$ cat src/rtl/ascon_core_sequencer.sv
// ascon_core_sequencer
// Control FSM that walks one ascon_core through an AEAD encrypt/decrypt
// (init, associated data, text, final) or a hash (init, message), taking
// 128-bit blocks from the host and returning per-block output and the tag.
// Every core-facing and host-facing output is a flop decoded from the next
// state, so all of them line up exactly with the registered FSM state.

module ascon_core_sequencer #(
   parameter int BLOCK_BYTES = 16,
   parameter int LEN_W       = 32
) (
   input  logic             clk,
   input  logic             rst,
   input  logic             start,
   input  logic [1:0]       op,
   input  logic [1:0]       sel_type_i,
   input  logic [LEN_W-1:0] ad_len,
   input  logic [LEN_W-1:0] text_len,
   input  logic             in_valid,
   output logic             in_ready,
   input  logic [127:0]     in_data,
   output logic             out_valid,
   output logic [127:0]     out_data,
   output logic             tag_valid,
   output logic [127:0]     tag_o,
   output logic             busy,
   output logic             done,
   output logic             err,
   output logic [1:0]       core_sel_type,
   output logic             core_mode_sel,
   output logic [LEN_W-1:0] core_data_length,
   output logic [LEN_W-1:0] core_data_position,
   output logic [127:0]     core_data_in,
   input  logic [127:0]     core_data_out,
   input  logic [127:0]     core_tag,
   output logic             core_en_init,
   output logic             core_en_ae_am,
   output logic             core_en_encrypt_decrypt,
   output logic             core_en_hash,
   output logic             core_en_final
);

   typedef enum logic [3:0] {
      IDLE, INIT, AD_WAIT, AD_RUN0, AD_RUN1,
      TX_WAIT, TX_RUN0, TX_RUN1, FINAL, DONE
   } state_t;

   localparam logic [1:0]       OP_HASH = 2'd2;
   localparam logic [1:0]       OP_ILL  = 2'd3;
   localparam logic [LEN_W-1:0] BLK_INC = LEN_W'(BLOCK_BYTES);
   localparam logic [LEN_W-1:0] ONE     = LEN_W'(1);

   // Number of blocks needed to cover len bytes (a partial block counts).
   function automatic logic [LEN_W-1:0] ceil_blocks(input logic [LEN_W-1:0] len);
      logic [LEN_W-1:0] whole;
      whole = len / BLK_INC;
      if ((len % BLK_INC) != '0) whole = whole + ONE;
      return whole;
   endfunction

   state_t           state_q, state_d;
   logic [1:0]       op_q, op_d;
   logic [LEN_W-1:0] ad_len_q, ad_len_d;
   logic [LEN_W-1:0] text_len_q, text_len_d;
   logic [LEN_W-1:0] blk_q, blk_d;
   logic [LEN_W-1:0] pos_q, pos_d;
   logic [LEN_W-1:0] len_q, len_d;
   logic [1:0]       sel_q, sel_d;
   logic             mode_q, mode_d;
   logic [127:0]     din_q, din_d;
   logic [127:0]     out_data_q, out_data_d;
   logic [127:0]     tag_q, tag_d;
   logic             out_valid_q, out_valid_d;
   logic             tag_valid_q, tag_valid_d;
   logic             in_ready_q, in_ready_d;
   logic             busy_q, busy_d;
   logic             done_q, done_d;
   logic             err_q, err_d;
   logic             en_init_q, en_init_d;
   logic             en_ae_q, en_ae_d;
   logic             en_ed_q, en_ed_d;
   logic             en_hash_q, en_hash_d;
   logic             en_final_q, en_final_d;
   logic             accept;

   // Next-state, datapath updates and next-cycle output decode.
   always_comb begin
      state_d     = state_q;
      op_d        = op_q;
      ad_len_d    = ad_len_q;
      text_len_d  = text_len_q;
      blk_d       = blk_q;
      pos_d       = pos_q;
      sel_d       = sel_q;
      mode_d      = mode_q;
      din_d       = din_q;
      out_data_d  = out_data_q;
      tag_d       = tag_q;
      tag_valid_d = tag_valid_q;
      out_valid_d = 1'b0;

      accept = start && (state_q == IDLE) && (op != OP_ILL);
      err_d  = start && !accept;

      case (state_q)
         IDLE: begin
            if (accept) begin
               state_d     = INIT;
               op_d        = op;
               sel_d       = sel_type_i;
               mode_d      = op[0];
               ad_len_d    = ad_len;
               text_len_d  = text_len;
               tag_valid_d = 1'b0;
            end
         end
         INIT: begin
            pos_d = '0;
            if (op_q == OP_HASH) begin
               state_d = TX_WAIT;
               blk_d   = (text_len_q == '0) ? ONE : ceil_blocks(text_len_q);
            end else if (ad_len_q != '0) begin
               state_d = AD_WAIT;
               blk_d   = ceil_blocks(ad_len_q);
            end else if (text_len_q != '0) begin
               state_d = TX_WAIT;
               blk_d   = ceil_blocks(text_len_q);
            end else begin
               state_d = FINAL;
            end
         end
         AD_WAIT: begin
            if (in_valid && in_ready_q) begin
               din_d   = in_data;
               state_d = AD_RUN0;
            end
         end
         AD_RUN0: state_d = AD_RUN1;
         AD_RUN1: begin
            pos_d = pos_q + BLK_INC;
            blk_d = blk_q - ONE;
            if (blk_q != ONE) begin
               state_d = AD_WAIT;
            end else if (text_len_q != '0) begin
               state_d = TX_WAIT;
               pos_d   = '0;
               blk_d   = ceil_blocks(text_len_q);
            end else begin
               state_d = FINAL;
            end
         end
         TX_WAIT: begin
            if (in_valid && in_ready_q) begin
               din_d   = in_data;
               state_d = TX_RUN0;
            end
         end
         TX_RUN0: state_d = TX_RUN1;
         TX_RUN1: begin
            out_data_d  = core_data_out;
            out_valid_d = 1'b1;
            pos_d       = pos_q + BLK_INC;
            blk_d       = blk_q - ONE;
            if (blk_q != ONE)           state_d = TX_WAIT;
            else if (op_q == OP_HASH)   state_d = DONE;
            else                        state_d = FINAL;
         end
         FINAL: begin
            tag_d   = core_tag;
            state_d = DONE;
         end
         DONE:    state_d = IDLE;
         default: state_d = IDLE;
      endcase

      in_ready_d = (state_d == AD_WAIT) || (state_d == TX_WAIT);
      busy_d     = (state_d != IDLE);
      done_d     = (state_d == DONE);
      en_init_d  = (state_d == INIT);
      en_ae_d    = (state_d == AD_RUN0) || (state_d == AD_RUN1);
      en_ed_d    = ((state_d == TX_RUN0) || (state_d == TX_RUN1)) && (op_q != OP_HASH);
      en_hash_d  = ((state_d == TX_RUN0) || (state_d == TX_RUN1)) && (op_q == OP_HASH);
      en_final_d = (state_d == FINAL);
      if ((state_d == DONE) && (op_q != OP_HASH)) tag_valid_d = 1'b1;

      // The AD phase reports ad_len; every other state reports text_len.
      // On the accepting cycle the latched copy is not written yet, so the
      // live input is used instead.
      if ((state_d == AD_WAIT) || (state_d == AD_RUN0) || (state_d == AD_RUN1))
         len_d = ad_len_q;
      else
         len_d = text_len_q;
      if (accept) len_d = text_len;
   end

   // State and output registers; reset clears everything and drops enables.
   always_ff @(posedge clk or posedge rst) begin
      if (rst) begin
         state_q     <= IDLE;
         op_q        <= '0;
         ad_len_q    <= '0;
         text_len_q  <= '0;
         blk_q       <= '0;
         pos_q       <= '0;
         len_q       <= '0;
         sel_q       <= '0;
         mode_q      <= 1'b0;
         din_q       <= '0;
         out_data_q  <= '0;
         tag_q       <= '0;
         out_valid_q <= 1'b0;
         tag_valid_q <= 1'b0;
         in_ready_q  <= 1'b0;
         busy_q      <= 1'b0;
         done_q      <= 1'b0;
         err_q       <= 1'b0;
         en_init_q   <= 1'b0;
         en_ae_q     <= 1'b0;
         en_ed_q     <= 1'b0;
         en_hash_q   <= 1'b0;
         en_final_q  <= 1'b0;
      end else begin
         state_q     <= state_d;
         op_q        <= op_d;
         ad_len_q    <= ad_len_d;
         text_len_q  <= text_len_d;
         blk_q       <= blk_d;
         pos_q       <= pos_d;
         len_q       <= len_d;
         sel_q       <= sel_d;
         mode_q      <= mode_d;
         din_q       <= din_d;
         out_data_q  <= out_data_d;
         tag_q       <= tag_d;
         out_valid_q <= out_valid_d;
         tag_valid_q <= tag_valid_d;
         in_ready_q  <= in_ready_d;
         busy_q      <= busy_d;
         done_q      <= done_d;
         err_q       <= err_d;
         en_init_q   <= en_init_d;
         en_ae_q     <= en_ae_d;
         en_ed_q     <= en_ed_d;
         en_hash_q   <= en_hash_d;
         en_final_q  <= en_final_d;
      end
   end

   assign in_ready                = in_ready_q;
   assign out_valid               = out_valid_q;
   assign out_data                = out_data_q;
   assign tag_valid               = tag_valid_q;
   assign tag_o                   = tag_q;
   assign busy                    = busy_q;
   assign done                    = done_q;
   assign err                     = err_q;
   assign core_sel_type           = sel_q;
   assign core_mode_sel           = mode_q;
   assign core_data_length        = len_q;
   assign core_data_position      = pos_q;
   assign core_data_in            = din_q;
   assign core_en_init            = en_init_q;
   assign core_en_ae_am           = en_ae_q;
   assign core_en_encrypt_decrypt = en_ed_q;
   assign core_en_hash            = en_hash_q;
   assign core_en_final           = en_final_q;

endmodule

$ cat config.mk
export PLATFORM = ihp-sg13g2
export DESIGN_NAME = ascon_core_sequencer
export DESIGN_NICKNAME = d
export VERILOG_FILES = /design/src/rtl/ascon_core_sequencer.sv
export SDC_FILE = /design/constraint.sdc
export NUM_CORES = 1
export LEC_CHECK = 0
export BUFFER_PORTS_ARGS = -buffer_cell sg13g2_buf_4
export CAP_MARGIN = 20
export CORE_UTILIZATION = 35
export DETAILED_ROUTE_END_ITERATION = 8
export PLACE_DENSITY = 0.58
export SYNTH_ARGS = -nofsm -noshare
export SYNTH_HDL_FRONTEND = slang
export SYNTH_SLANG_ARGS = --single-unit
$ cat constraint.sdc
create_clock -name clk -period 27.5 [get_ports clk]
set_clock_uncertainty 0.1 [all_clocks]
set_input_delay 0 -clock clk [delete_from_list [all_inputs] [get_ports clk]]
set_output_delay 0 -clock clk [all_outputs]
set_load 0.03 [all_outputs]
# [Word level (Yosys, flattened, before mapping)]
# Cells that the tools add are included.
# W data, S select, Z words.
[classes] add_sub_neg=4 n_eq_ne=22 n_mux=28 reduce_logical=28
[ops] operator="$mux W32" count=10
[ops] operator="$pmux W32 S3" count=2
[ops] operator="$reduce_bool A32 Y1" count=4
[ops] operator="$add A28 B1 Y29 const B" count=2
[ops] operator="$mux W29" count=2
[ops] operator="$pmux W4 S9" count=1
[ops] operator="$add A32 B5 Y32 const B" count=1
[ops] operator="$eq A4 B3 Y1 const B" count=8
[ops] operator="$logic_not A32 Y1" count=1
[ops] operator="$mux W4" count=8
[ops] operator="$ne A32 B1 Y1 const B" count=1
[ops] operator="$sub A32 B1 Y32 const B" count=1
[ops] operator="$eq A4 B2 Y1 const B" count=4
[ops] operator="$eq A4 B4 Y1 const B" count=3
[ops] operator="$eq A4 B1 Y1 const B" count=2
[ops] operator="$reduce_and A2 Y1" count=4
[ops] operator="$logic_and A1 B1 Y1" count=7
[ops] operator="$logic_or A1 B1 Y1" count=5
[ops] operator="$mux W1" count=5
[ops] operator="$logic_not A4 Y1" count=1
[ops] operator="$ne A2 B2 Y1 const B" count=2
[ops] operator="$ne A4 B4 Y1 const B" count=1
[ops] operator="$reduce_bool A2 Y1" count=2
[ops] operator="$reduce_bool A4 Y1" count=1
[ops] operator="other kinds (4)" count=4
[word_totals] reg_bits=564 input_bits=456 output_inout_bits=462 word_cells=105

# [Depth between registers and ports, before layout]
# Gate-level depths: netlist (run 1).
[depth] ltp_word=10 mapped_depth=13 depth_no_buf=7

# [Least setup slack after synthesis (run 1)]
# No wires, ideal clock.
[synth_timing] path_type="reg2reg" start="register blk_q[15]" end="register len_q[10] (netlist: core_data_length[10])" setup_time_ns=0.128 arrival_time_ns=1.488 required_time_ns=27.272 slack_ns=25.784 stages_incl_launch_ff=14 n_path_buf=6 synth_period_minus_slack_ns=1.716 cell_sequence="dfrbpq_1 > buf_2 > or4_1 > buf_2 > or3_1 > buf_1 > or3_1 > buf_4 > and4_1 > or3_1 > buf_8 > buf_16 > a21oi_2 > a22oi_1"
[synth_via] elab_chain_len=8 elab_cells_between_ends=11 classes_between="4 x eq/ne; 5 x mux; 2 x reduce/logical"
[synth_lines] element="from (decl)" line="65" source="logic [LEN_W-1:0] blk_q, blk_d;"
[synth_lines] element="from (signal assigned)" line="227" source="blk_q <= blk_d;"
[synth_lines] element="$ne A32 B1 Y1 (*)" line="142, 164"
[synth_lines] element="$mux W4 (on tied branches)" line="164, 142"
[synth_lines] element="$pmux W4 S9 (*)" line="105" source="case (state_q)"
[synth_lines] element="$eq A4 B2 Y1" line="189" source="if ((state_d == AD_WAIT) || (state_d == AD_RUN0) || (state_d == AD_RUN1))"
[synth_lines] element="$logic_or A1 B1 Y1" line="189"
[synth_lines] element="$logic_or A1 B1 Y1 (*)" line="189"
[synth_lines] element="$mux W32 (*)" line="189"
[synth_lines] element="$mux W32 (*)" line="193" source="if (accept) len_d = text_len;"
[synth_lines] element="net len_d[10]" line="67" source="logic [LEN_W-1:0] len_q, len_d;"
[synth_lines] element="to (signal assigned)" line="229" source="len_q <= len_d;"
[synth_lines] element="to (decl)" line="67"
# The timed path passes the listed nets; every way through them passes the cells marked *.
# A chain may end at the register's enable or synchronous reset.

# [Final worst setup path (run 1)]
[layout_timing] start="register text_len_q[3]" end="register blk_q[14]"
[layout_via] elab_chain_len=6 elab_cells_between_ends=13 classes_between="1 x eq/ne; 8 x mux; 4 x reduce/logical"
[layout_lines] element="from (decl)" line="64" source="logic [LEN_W-1:0] text_len_q, text_len_d;"
[layout_lines] element="from (signal assigned)" line="226" source="text_len_q <= text_len_d;"
[layout_lines] element="$reduce_bool A32 Y1" line="57" source="if ((len % BLK_INC) != '0) whole = whole + ONE;"
[layout_lines] element="$mux W29" line="57"
[layout_lines] element="$mux W32" line="125" source="end else if (text_len_q != '0) begin"
[layout_lines] element="$mux W32" line="122" source="end else if (ad_len_q != '0) begin"
[layout_lines] element="$mux W32" line="119" source="if (op_q == OP_HASH) begin"
[layout_lines] element="$pmux W32 S3" line="105"
# Several ways; a longest one is shown, not always the timed one. The select of a mux whose other input is x is not followed.

==> summary.md, run 1 <==
| Metric | Value |
|---|---|
| Worst R2R Setup Slack | `24.56 ns` |
| Sequential Power Share | `46.4%` |
| Starting Density | `35.3%` |
| HPWL Detailed | `124000 um` |
| CP most frequent cell | `buf_1` |
| Root buffer selected by CTS | `buf_16` |
| Ys Warns | `1` |
| Wl on Metal2 | `76400 um` |
| PD cells | `a little over 50 nW/um^2` |
| Clock share of power | `21.7%` |
| Antenna-violating nets left | `0` |
| Clk Latency, worst-skew pair | `0.33 ns` |
| Combinational Power Share | `31.9%` |
| Drt drc | `0` |
| Setup CP Type | `register to register` |
| DR WL/cell | `45.6 um` |
| Worst Hold Launch | `text_len[15]` |
| CTS buffer count | `87` |
| Total congestion overflow | `0` |
| # setup viols final | `0` |
| Clock Sinks | `559` |
| Fmax | `340 MHz` |
| Relative slew slack | `between 60% and 70%` |
| Worst R2R End | `blk_q[14]$_DFFE_PP0P_` |
| Leak | `4380 nW` |
| CP max stage cell | `nor4_1` |
| Crit end category | `register` |
| Setup TNS | `0 ns` |
| Full die area | `154000 um^2` |
| Worst slew pin tran | `0.949 ns` |
| Int Pwr | `about 2.5 mW` |
| CTS tree | `done` |
| Cells after Synth | `1930` |
| Fin crit period | `2.94 ns` |
| Synth Register Bits | `between 500 and 600` |
| Clock slew at reported path FFs | `0.02 ns` |
| Post-cts resize count | `0` |
| Number of global-route vias before repair | `22546` |
| First-pass GRT wire length | `213000 um` |
| # Taps | `0` |
| DRT Pass-1 Iters | `5` |
| R2R cell count | `10` |
| Cell area after synthesis | `about 45000 um^2` |
| Area grow syn2layout | `54.8%` |
| CP Max Fanout | `8` |
| CTS max path bufs | `3` |
| CP Data Arrival Time | `approximately 3.1 ns` |
| Syn avg cell area | `23.2 um^2` |
| Nets | `around 3900` |
| RSZ-0062 raised after global routing | `false` |
| Buffers on Ports | `913` |
| Final hold violations | `0` |
| Switching share of power | `28.7%` |
| Filler cell count | `around 6200` |
| Startpoint types | `register` |
| Violated checks | `fanout limit` |
| GRT Util Overall | `around an eighth` |
| Ratio of cells with drive above 1 in the final layout | `31.1%` |
| Peak supply drop | `0.00108 V` |
| Max Slew Vio Count | `0` |
| Grt Metal4 use | `0.489%` |
| WL Metal3 | `roughly 74000 um` |
| Largest stage delay, worst path | `0.77 ns` |
| Vias per cell | `6.23` |
| Final Power | `3.58 mW` |
| Number of DRC markers in iteration 0 | `1314` |
| Routed vias | `21264` |
| Metal3 Track Usage GR | `a little over a fifth` |
| Switch Pwr | `1.03 mW` |
| Row count | `between 90 and 100` |
| Initial antenna violation count | `4` |
| RePlAce Congestion | `0.576` |
| # IOs | `918` |
| Hold Path Class | `primary input to register` |
| Grt peak-use layer | `Metal2` |
| Routed WL | `155000 um` |
| Largest net degree at the start of global routing | `17` |
| Synth cell types | `38` |
| H-tree depth | `4` |
| Hold-critical path depth | `4` |
| WL Metal4 | `roughly 4200 um` |
| Max-cap violation count | `0` |
| CP required | `27.60 ns` |
| Die Y | `393 um` |
| CORE AREA | `127000 um^2` |
| Period utilisation layout | `10.7%` |
| Max-fanout violation count | `1` |
| Die width | `393 um` |
| CP Cell Sequence | `nor4_1 -> nand4_1 -> nor3_1 -> nand2_1 -> nand2_1 -> buf_1 -> buf_1 -> buf_1 -> o21ai_1 -> o21ai_1` |
| Hold EP | `text_len_q[15]$_DFFE_PP0P_` |
| Run status | `finished with violations` |
| Sequential share of the synthesized area | `61.1%` |
| Crit path from | `text_len_q[3]$_DFFE_PP0P_` |
| R2R Path Start | `text_len_q[3]$_DFFE_PP0P_` |
| Metal2 usage | `between 20 and 30%` |
cells in the final DEF (no fill, tap or decap), drive strengths merged, types with 37 or more instances in the layout:
cell,synthesis,routed
a21oi,53,53
o21ai,74,74
dfrbpq,559,559
xnor2,44,44
buf,201,1220
nor2,77,77
xor2,41,41
nand2,118,118
a22oi,37,37
dlygate4sd3,0,456
mux2,447,447
inv,54,55
per-stage QoR:
stage	utilization (%)	cell area (um^2)	cells	hold slack, ns	setup slack [ns]
3_5_place_dp	45.3	57500	2855	0.0710	24.58
6_report	54.7	69400	3411	0.117	24.56
3_3_place_gp	45.3	57500	2855	0.0715	24.70
2_1_floorplan	-	44800	1933	-0.00987	17.81
5_1_grt	54.7	69400	3410	0.0644	24.29
4_1_cts	54.7	69400	3409	0.0580	24.55
cells in the mapped netlist, drive strengths merged:
cell	n	area share, %
a21o	3	0.089
a21oi	53	1.4
a221oi	25	0.81
a22oi	37	0.90
and2	22	0.45
and3	11	0.31
and4	6	0.19
buf	201	4.7
dfrbpq	559	61
inv	54	0.66
mux2	447	18
nand2	118	1.9
nand2b	11	0.22
nand3	34	0.69
nand3b	2	0.057
nand4	26	0.63
nor2	77	1.3
nor2b	13	0.26
nor3	27	0.63
nor4	30	0.92
o21ai	74	1.5
or2	5	0.10
or3	4	0.11
or4	5	0.16
tielo	1	0.016
xnor2	44	1.4
xor2	41	1.3
worst max-delay path: cells and delay by family, from the launching register on:
kind            cells  cell delay (ns)
flops               1             0.19
buf+inv             3             0.64
simple gates        5             1.74
compound gates      2             0.15
area by class of cell:
type                       instances  area (um^2)  share of cell area [%]
antenna                            2         10.9                  0.0157
tie                                4         29.0                  0.0419
multi-input combinational       1115        15000                    21.7
clock buffer                      97         4400                    6.34
inverter                          54          294                   0.424
timing repair buffer            1579        22200                    32.0
sequential                       559        27400                    39.5
clock inverter                     1         5.44                 0.00785
cell families (layout without fill, tap and decap cells):
| logic type | Yosys count | count (layout) | synth area share [%] |
|---|---|---|---|
| DFF | 559 | 559 | 61.1 |
| muxes | 447 | 447 | 18.1 |
| and+or+nand+nor | 391 | 391 | 7.93 |
| buffers and inverters | 255 | 1731 | 5.34 |
| AOI/OAI and AO/OA | 192 | 192 | 4.73 |
| xor gates and xnor gates | 85 | 85 | 2.75 |
| other | 1 | 6 | 0.0162 |
worst max path at each step:
stage	endpoint	slack, ns	cells after the start
6_report	blk_q[14]$_DFFE_PP0P_	24.56	10
3_3_place_gp	blk_q[9]$_DFFE_PP0P_	24.70	10
2_1_floorplan	ad_len_q[0]$_DFFE_PP0P_	17.81	1
4_1_cts	blk_q[9]$_DFFE_PP0P_	24.55	10
5_1_grt	blk_q[9]$_DFFE_PP0P_	24.29	10
3_5_place_dp	blk_q[9]$_DFFE_PP0P_	24.58	10
power by group through the flow:
| stage | combinational (mW) | sequential (mW) | clock (mW) |
|---|---|---|---|
| 2_1_floorplan | 0.514 | 1.84 | 0 |
| 3_3_place_gp | 1.09 | 1.65 | 0 |
| 3_5_place_dp | 1.08 | 1.66 | 0 |
| 4_1_cts | 1.14 | 1.66 | 0.774 |
| 5_1_grt | 1.21 | 1.69 | 0.804 |
| 6_report | 1.14 | 1.66 | 0.776 |
registers in the layout (all words and copies together), names as in the netlist:
register,count
core_data_in,128
out_data,128
tag_o,128
ad_len_q,32
blk_q,32
core_data_length,32
text_len_q,32
core_data_position,28
state_q,4
core_sel_type,2
op_q,2
busy,1
core_en_ae_am,1
core_en_encrypt_decrypt,1
core_en_final,1
core_en_hash,1
core_en_init,1
done,1
err,1
in_ready,1
out_valid,1
tag_valid,1
routing by layer:
| layer | up-vias | share of wire (%) |
|---|---|---|
| Metal1 | 10103 | - |
| Metal2 | 10618 | 49 |
| Metal3 | 505 | 47 |
| Metal4 | 38 | 2.7 |
| Metal5 | - | 0.70 |
what timing repair did:
item / 4_1_cts / 5_1_grt
endpoints found under the setup margin: 0 / 0
endpoints found under the hold margin: 494 / 0
hold buffers: 456 / 0
setup buffers: 0 / 0
Note: power is estimated with default switching activity, not from simulation.
==> run 2: changes to the inputs <==
--- a/config.mk
+++ b/config.mk
@@ -5,11 +5,12 @@
 export SDC_FILE = /design/constraint.sdc
 export NUM_CORES = 1
 export LEC_CHECK = 0
+export ABC_AREA = 1
 export BUFFER_PORTS_ARGS = -buffer_cell sg13g2_buf_4
 export CAP_MARGIN = 20
 export CORE_UTILIZATION = 35
 export DETAILED_ROUTE_END_ITERATION = 8
-export PLACE_DENSITY = 0.58
+export PLACE_DENSITY = 0.61
 export SYNTH_ARGS = -nofsm -noshare
 export SYNTH_HDL_FRONTEND = slang
 export SYNTH_SLANG_ARGS = --single-unit
==> constraint.sdc (replaced) <==
create_clock -name clk -period 2.59 [get_ports clk]
set_clock_uncertainty 0.1 [all_clocks]
set_input_delay 0 -clock clk [delete_from_list [all_inputs] [get_ports clk]]
set_output_delay 0 -clock clk [all_outputs]
set_load 0.03 [all_outputs]
==> summary.md, run 2 <==
| Metric | Value |
|---|---|
| Sequential share of the synthesized area | `63.0%` |
| Routed WL | `about 160000 um` |
| First-pass GRT wire length | `215000 um` |
| Cell count after placement | `between 3000 and 4000` |
| Hold-critical path depth | `3` |
| R2R Path Start | `text_len_q[1]$_DFFE_PP0P_` |
| Ratio of cells with drive above 1 in the final layout | `29.4%` |
| Hold EP | `tag_o[59]$_DFFE_PP0P_` |
| Worst slew pin tran | `0.577 ns` |
| Starting Density | `35.5%` |
| GRT Util Overall | `13.1%` |
| Synth top cells by count | `dfrbpq_1 (559), mux2_1 (388), nand2_1 (208), inv_1 (166), buf_1 (124)` |
| Final Power | `37.5 mW` |
| Number of global-route vias before repair | `23279` |
| Violated checks | `fanout limit` |
| Placed Area | `57500 um^2` |
| Initial antenna violation count | `1` |
| Synth top area cells | `dfrbpq_1 (63%), mux2_1 (16%), nand2_1 (3.5%), o21ai_1 (2.6%), inv_1 (2.1%)` |
| Die width | `slightly below 400 um` |
| Vias per cell | `6.17` |
| Ys Warns | `1` |
| Antenna-violating nets left | `0` |
| Total congestion overflow | `0` |
| Number of DRC markers in iteration 0 | `approximately 1700` |
| Clock Sinks | `559` |
| Synth Register Bits | `559` |
| Area grow syn2layout | `64.1%` |
| Area occupied by multi-input gates | `14200 um^2` |
| Most used DFF post-synth | `dfrbpq_1` |
| Fin crit period | `2.39 ns` |
| Period utilisation layout | `92.3%` |
| Fmax | `419 MHz` |
| Largest net degree at the start of global routing | `17` |
| Leak | `between 4000 and 5000 nW` |
| R2R cell count | `21` |
| # setup viols final | `0` |
| Hold Path Class | `primary input to register` |
| End-of-flow core utilization | `around 58%` |
| Setup TNS | `0 ns` |
| Max Slew Vio Count | `0` |
| Setup WS post-layout | `roughly 0.20 ns` |
| Routed vias | `23031` |
| Area leader, netlist | `dfrbpq_1` |
| Peak supply drop | `0.00959 V` |
| CP Max Fanout | `3` |
| Clock slew at reported path FFs | `0.03 ns` |
| Syn avg cell area | `between 20 and 25 um^2` |
| Worst R2R End | `blk_q[20]$_DFFE_PP0P_` |
| CP required | `~2.7 ns` |
| Fin cells | `about 3700` |
| Full die area | `150000 um^2` |
| Min Hold Slack | `0.135 ns` |
| Startpoint types | `register` |
| Relative slew slack | `77.0%` |
| Root buffer selected by CTS | `buf_16` |
| Max-cap violation count | `0` |
| Crit end category | `register` |
| Cells after Synth | `a little over 2000` |
| Commonest cells after routing, fill and taps aside | `buf_4 (916), dlygate4sd3_1 (574), dfrbpq_1 (559)` |
| Row count | `between 90 and 100` |
| Cell area after synthesis | `43500 um^2` |
| Pre-CTS setup slack | `0.245 ns` |
| Register area | `27400 um^2` |
| Buffers on Ports | `913` |
| Commonest non-fill, non-tap cell in the layout | `buf_4` |
| Worst Hold Launch | `core_tag[59]` |
| CTS tree | `done` |
| CTS max path bufs | `3` |
| CORE AREA | `122000 um^2` |
| Setup CP Type | `register to register` |
| DRT Pass-1 Iters | `7` |
| # IOs | `~920` |
| Max-fanout violation count | `1` |
| Run status | `finished with violations` |
| Synth cell types | `34` |
| DR WL/cell | `around 43 um` |
| Nets | `about 4200` |
| Drt drc | `0` |
| Synth top area share | `a little over three fifths` |
| H-tree depth | `4` |
| HPWL Detailed | `122000 um` |
| RePlAce Congestion | `0.582` |
| Final hold violations | `0` |
| Clk Latency, worst-skew pair | `approximately 0.34 ns` |
| Worst R2R Setup Slack | `roughly 0.2 ns` |
| Filler cell count | `a little under 6000` |
| Final instance area | `71400 um^2` |
| CTS buffer count | `87` |
| # Taps | `0` |
| Cell with the most instances after synthesis | `dfrbpq_1` |
| Die Y | `roughly 390 um` |
| CP Data Arrival Time | `2.50 ns` |
| PD cells | `526 nW/um^2` |
[run 2: cell types whose count changed in the layout (fill, tap and decap cells not counted), sizes merged, moves of 29 or more]
cell,delta
a21oi,+29
dlygate4sd3,+118
inv,+115
mux2,-59
nand2,+103
nor2,+47
nor3,+31
o21ai,+49
xnor2,-31
xor2,-37
[run 2: routing by layer]
| metal | global-route usage (%) | vias up | wire, um |
|---|---|---|---|
| Metal5 | 0.292 | - | 1070 |
| Metal3 | 20.4 | 721 | 68600 |
| Metal4 | 0.568 | 36 | 6500 |
| Metal2 | 32.1 | 11513 | 85800 |
| Metal1 | - | 10761 | - |
[run 2: how the worst max path moves through the flow]
stage	end	depth (start not counted)	start	slack (ns)
finish	blk_q[20]$_DFFE_PP0P_	21	text_len_q[1]$_DFFE_PP0P_	0.20
global route	blk_q[20]$_DFFE_PP0P_	21	text_len_q[0]$_DFFE_PP0P_	-0.004
CTS	blk_q[28]$_DFFE_PP0P_	14	text_len_q[0]$_DFFE_PP0P_	0.22
detailed placement	blk_q[20]$_DFFE_PP0P_	21	text_len_q[0]$_DFFE_PP0P_	0.24
global placement	blk_q[26]$_DFFE_PP0P_	15	text_len_q[1]$_DFFE_PP0P_	0.27
floorplan	core_data_position[25]$_DFFE_PP0P_	19	core_data_position[5]$_DFFE_PP0P_	0.65
[run 2: timing repair]
action	4_1_cts	5_1_grt
hold endpoints to repair	511	139
gates resized for setup	0	1
hold buffers	455	119
setup buffers	0	5
endpoints found under the setup margin	0	19
[run 2: where the power goes]
group	switching, mW	total [mW]	internal (mW)
Sequential	1.41	17.3	15.9
Combinational	6.75	11.9	5.20
Clock	2.82	8.26	5.44
[run 2: kinds of logic (layout without fill, tap and decap cells)]
logic type,count (synthesis),after routing,synth area share [%]
other cells,1,5,0.0167
simple gates,540,540,10.6
compound gates,236,236,5.12
mux,388,388,16.2
buf+inv,303,1990,4.50
flops,559,559,63.0
xor+xnor,17,17,0.567
[run 2: layout make-up]
class / instances / share of cell area [%]
Antenna cell: 1 / 0.00763
Clock buffer: 97 / 6.16
Clock inverter: 1 / 0.00763
Inverter: 169 / 1.31
Multi-Input combinational cell: 1181 / 19.8
Sequential cell: 559 / 38.4
Tie cell: 4 / 0.0407
Timing Repair Buffer: 1723 / 34.3
[run 2: worst max-delay path, cell delays in order, from the launching register on]
cell and delay, ns:
dfrbpq_1 0.19, nor2_1 0.06, nand2_2 0.05, nand4_1 0.24, buf_1 0.16, nor2_2 0.08
nand2_2 0.07, nor2_2 0.08, nand2b_2 0.08, nor2_2 0.07, nand3_1 0.14, inv_1 0.06
nand3_1 0.17, nor2_2 0.11, nand3_1 0.13, nor2_1 0.10, nand2_2 0.08, nor2_2 0.07
nor2_1 0.04, o21ai_1 0.09, nand2_1 0.07, nand2_1 0.04
==> run 3: changes to the inputs <==
--- a/config.mk
+++ b/config.mk
@@ -10,7 +10,7 @@
 export CAP_MARGIN = 20
 export CORE_UTILIZATION = 35
 export DETAILED_ROUTE_END_ITERATION = 8
-export PLACE_DENSITY = 0.61
+export PLACE_DENSITY = 0.59
 export SYNTH_ARGS = -nofsm -noshare
 export SYNTH_HDL_FRONTEND = slang
 export SYNTH_SLANG_ARGS = --single-unit
==> constraint.sdc (replaced) <==
create_clock -name clk -period 2.75 [get_ports clk]
set_clock_uncertainty 0.1 [all_clocks]
set_input_delay 0 -clock clk [delete_from_list [all_inputs] [get_ports clk]]
set_output_delay 0 -clock clk [all_outputs]
set_load 0.03 [all_outputs]
==> summary.md, run 3 (same netlist as run 2, synthesis figures left out) <==
| Metric | Value |
|---|---|
| CP endpoint | `blk_q[20]$_DFFE_PP0P_` |
| Final hold violations | `0` |
| Hold Path Class | `primary input to register` |
| Post-cts resize count | `0` |
| Largest net degree at the start of global routing | `17` |
| Starting Density | `35.5%` |
| Crit path from | `text_len_q[3]$_DFFE_PP0P_` |
| Peak supply drop | `~0.028 V` |
| Final instance area | `between 60000 and 70000 um^2` |
| First-pass GRT wire length | `211000 um` |
| CTS max path bufs | `3` |
| Clk Latency, worst-skew pair | `0.34 ns` |
| CP Data Arrival Time | `approximately 2.6 ns` |
| Antenna-violating nets left | `0` |
| CP required | `2.87 ns` |
| HPWL Detailed | `123000 um` |
| Max-fanout violation count | `1` |
| DRT Pass-1 Iters | `5` |
| Fmax | `409 MHz` |
| Fin crit period | `2.44 ns` |
| Clock Sinks | `559` |
| Run status | `finished with violations` |
| Root buffer selected by CTS | `buf_16` |
| Max-cap violation count | `0` |
| Clock slew at reported path FFs | `0.02 ns` |
| R2R Path Start | `text_len_q[3]$_DFFE_PP0P_` |
| Final Power | `approximately 35 mW` |
| WL Metal3 | `around 68000 um` |
| Number of global-route vias before repair | `roughly 23000` |
| Antenna Cells | `0` |
| Max Slew Vio Count | `0` |
| Setup TNS | `0 ns` |
| Commonest cells after routing, fill and taps aside | `buf_4 (913), dfrbpq_1 (559), dlygate4sd3_1 (455)` |
| Area grow syn2layout | `59.4%` |
| RSZ-0062 raised after global routing | `false` |
| DR WL/cell | `42.7 um` |
| Ratio of cells with drive above 1 in the final layout | `29.6%` |
| Drt drc | `0` |
| R2R cell count | `20` |
| Relative slew slack | `about four fifths` |
| Setup WS post-layout | `0.307 ns` |
| Min Hold Slack | `0.118 ns` |
| Worst slew pin tran | `0.508 ns` |
| Violated checks | `fanout limit` |
| Leak | `4080 nW` |
| CTS tree | `done` |
| PD cells | `503 nW/um^2` |
| CORE AREA | `122000 um^2` |
| Cell count after placement | `3064` |
| Full die area | `roughly 150000 um^2` |
| Placed Area | `57500 um^2` |
| Period utilisation layout | `88.8%` |
| Setup CP Type | `register to register` |
| End-of-flow core utilization | `56.7%` |
| Crit end category | `register` |
| CTS buffer count | `87` |
| Row count | `92` |
| Pre-CTS setup slack | `0.325 ns` |
| Initial antenna violation count | `3` |
| Vias per cell | `roughly 6` |
| Filler cell count | `5920` |
| Worst R2R End | `blk_q[20]$_DFFE_PP0P_` |
| Number of DRC markers in iteration 0 | `1464` |
| Routed vias | `roughly 22000` |
| H-tree depth | `4` |
| Startpoint types | `register` |
| Die Y | `388 um` |
| WL Metal4 | `~4700 um` |
| Routed WL | `154000 um` |
| Total congestion overflow | `0` |
| # Taps | `0` |
| GRT Util Overall | `12.9%` |
| Die width | `between 300 and 400 um` |
| Fin cells | `approximately 3600` |
| Wl on Metal2 | `80400 um` |
| # setup viols final | `0` |
| RePlAce Congestion | `0.574` |
| # IOs | `around 920` |
| Commonest non-fill, non-tap cell in the layout | `buf_4` |
| Buffers on Ports | `913` |
| Worst R2R Setup Slack | `0.31 ns` |
| Nets | `4064` |
| CP Max Fanout | `4` |
[run 3: changes by cell type in the layout (fill, tap and decap cells not counted), sizes merged]
| cell | delta |
|---|---|
| buf | +2 |
| antennanp | -1 |
| dlygate4sd3 | -119 |
[run 3: repair_timing]
action / in CTS / in global routing
setup buffers: 0 / 0
endpoints found under the hold margin: 519 / 0
hold buffers: 455 / 0
[run 3: report_power, final]
| part | total (mW) | internal [mW] | switching, mW |
|---|---|---|---|
| clock | 7.70 | 5.12 | 2.58 |
| sequential | 16.2 | 15.0 | 1.26 |
| combinational | 10.9 | 4.77 | 6.16 |
[run 3: worst min-delay path by stage]
stage / slack, ns / start / depth (start not counted) / end
final: 0.12 / ad_len[31] / 4 / ad_len_q[31]$_DFFE_PP0P_
after global routing: 0.04 / core_data_out[18] / 3 / out_data[18]$_DFFE_PP0P_
after CTS: 0.04 / core_tag[22] / 3 / tag_o[22]$_DFFE_PP0P_
after detailed placement: 0.07 / ad_len[4] / 3 / ad_len_q[4]$_DFFE_PP0P_
after global placement: 0.07 / ad_len[4] / 3 / ad_len_q[4]$_DFFE_PP0P_
after floorplan: -0.01 / start / 1 / err$_DFF_PP0_
[run 3: layer usage]
metal	global-route usage [%]	part of all wire (%)	vias up
Metal1	-	-	10509
Metal5	0.272	0.72	-
Metal2	31.1	52	10752
Metal4	0.707	3.0	36
Metal3	20.4	44	494
[run 3: cell type report]
class                      instances  area (um^2)  area share (%)
clock buffer                      97         4400            6.35
clock inverter                     1         5.44         0.00785
inverter                         169          931            1.34
multi-input combinational       1181        14100            20.4
sequential                       559        27400            39.5
tie                                4         29.0          0.0419
timing repair buffer            1606        22400            32.4
[run 3: critical path: stages (launching register included)]
cell and delay, ns:
dfrbpq_1 0.19, nor2_1 0.06, nand2_2 0.05, nand4_1 0.29, nor2_2 0.16, nand2_2 0.08, nor2_2 0.09, nand2b_2 0.08
nor2_2 0.07, nand3_1 0.14, inv_1 0.06, nand3_1 0.15, nor2_2 0.11, nand3_1 0.18, nor2_1 0.11, nand2_2 0.09
nor2_2 0.07, nor2_1 0.04, o21ai_1 0.11, nand2_1 0.07, nand2_1 0.03
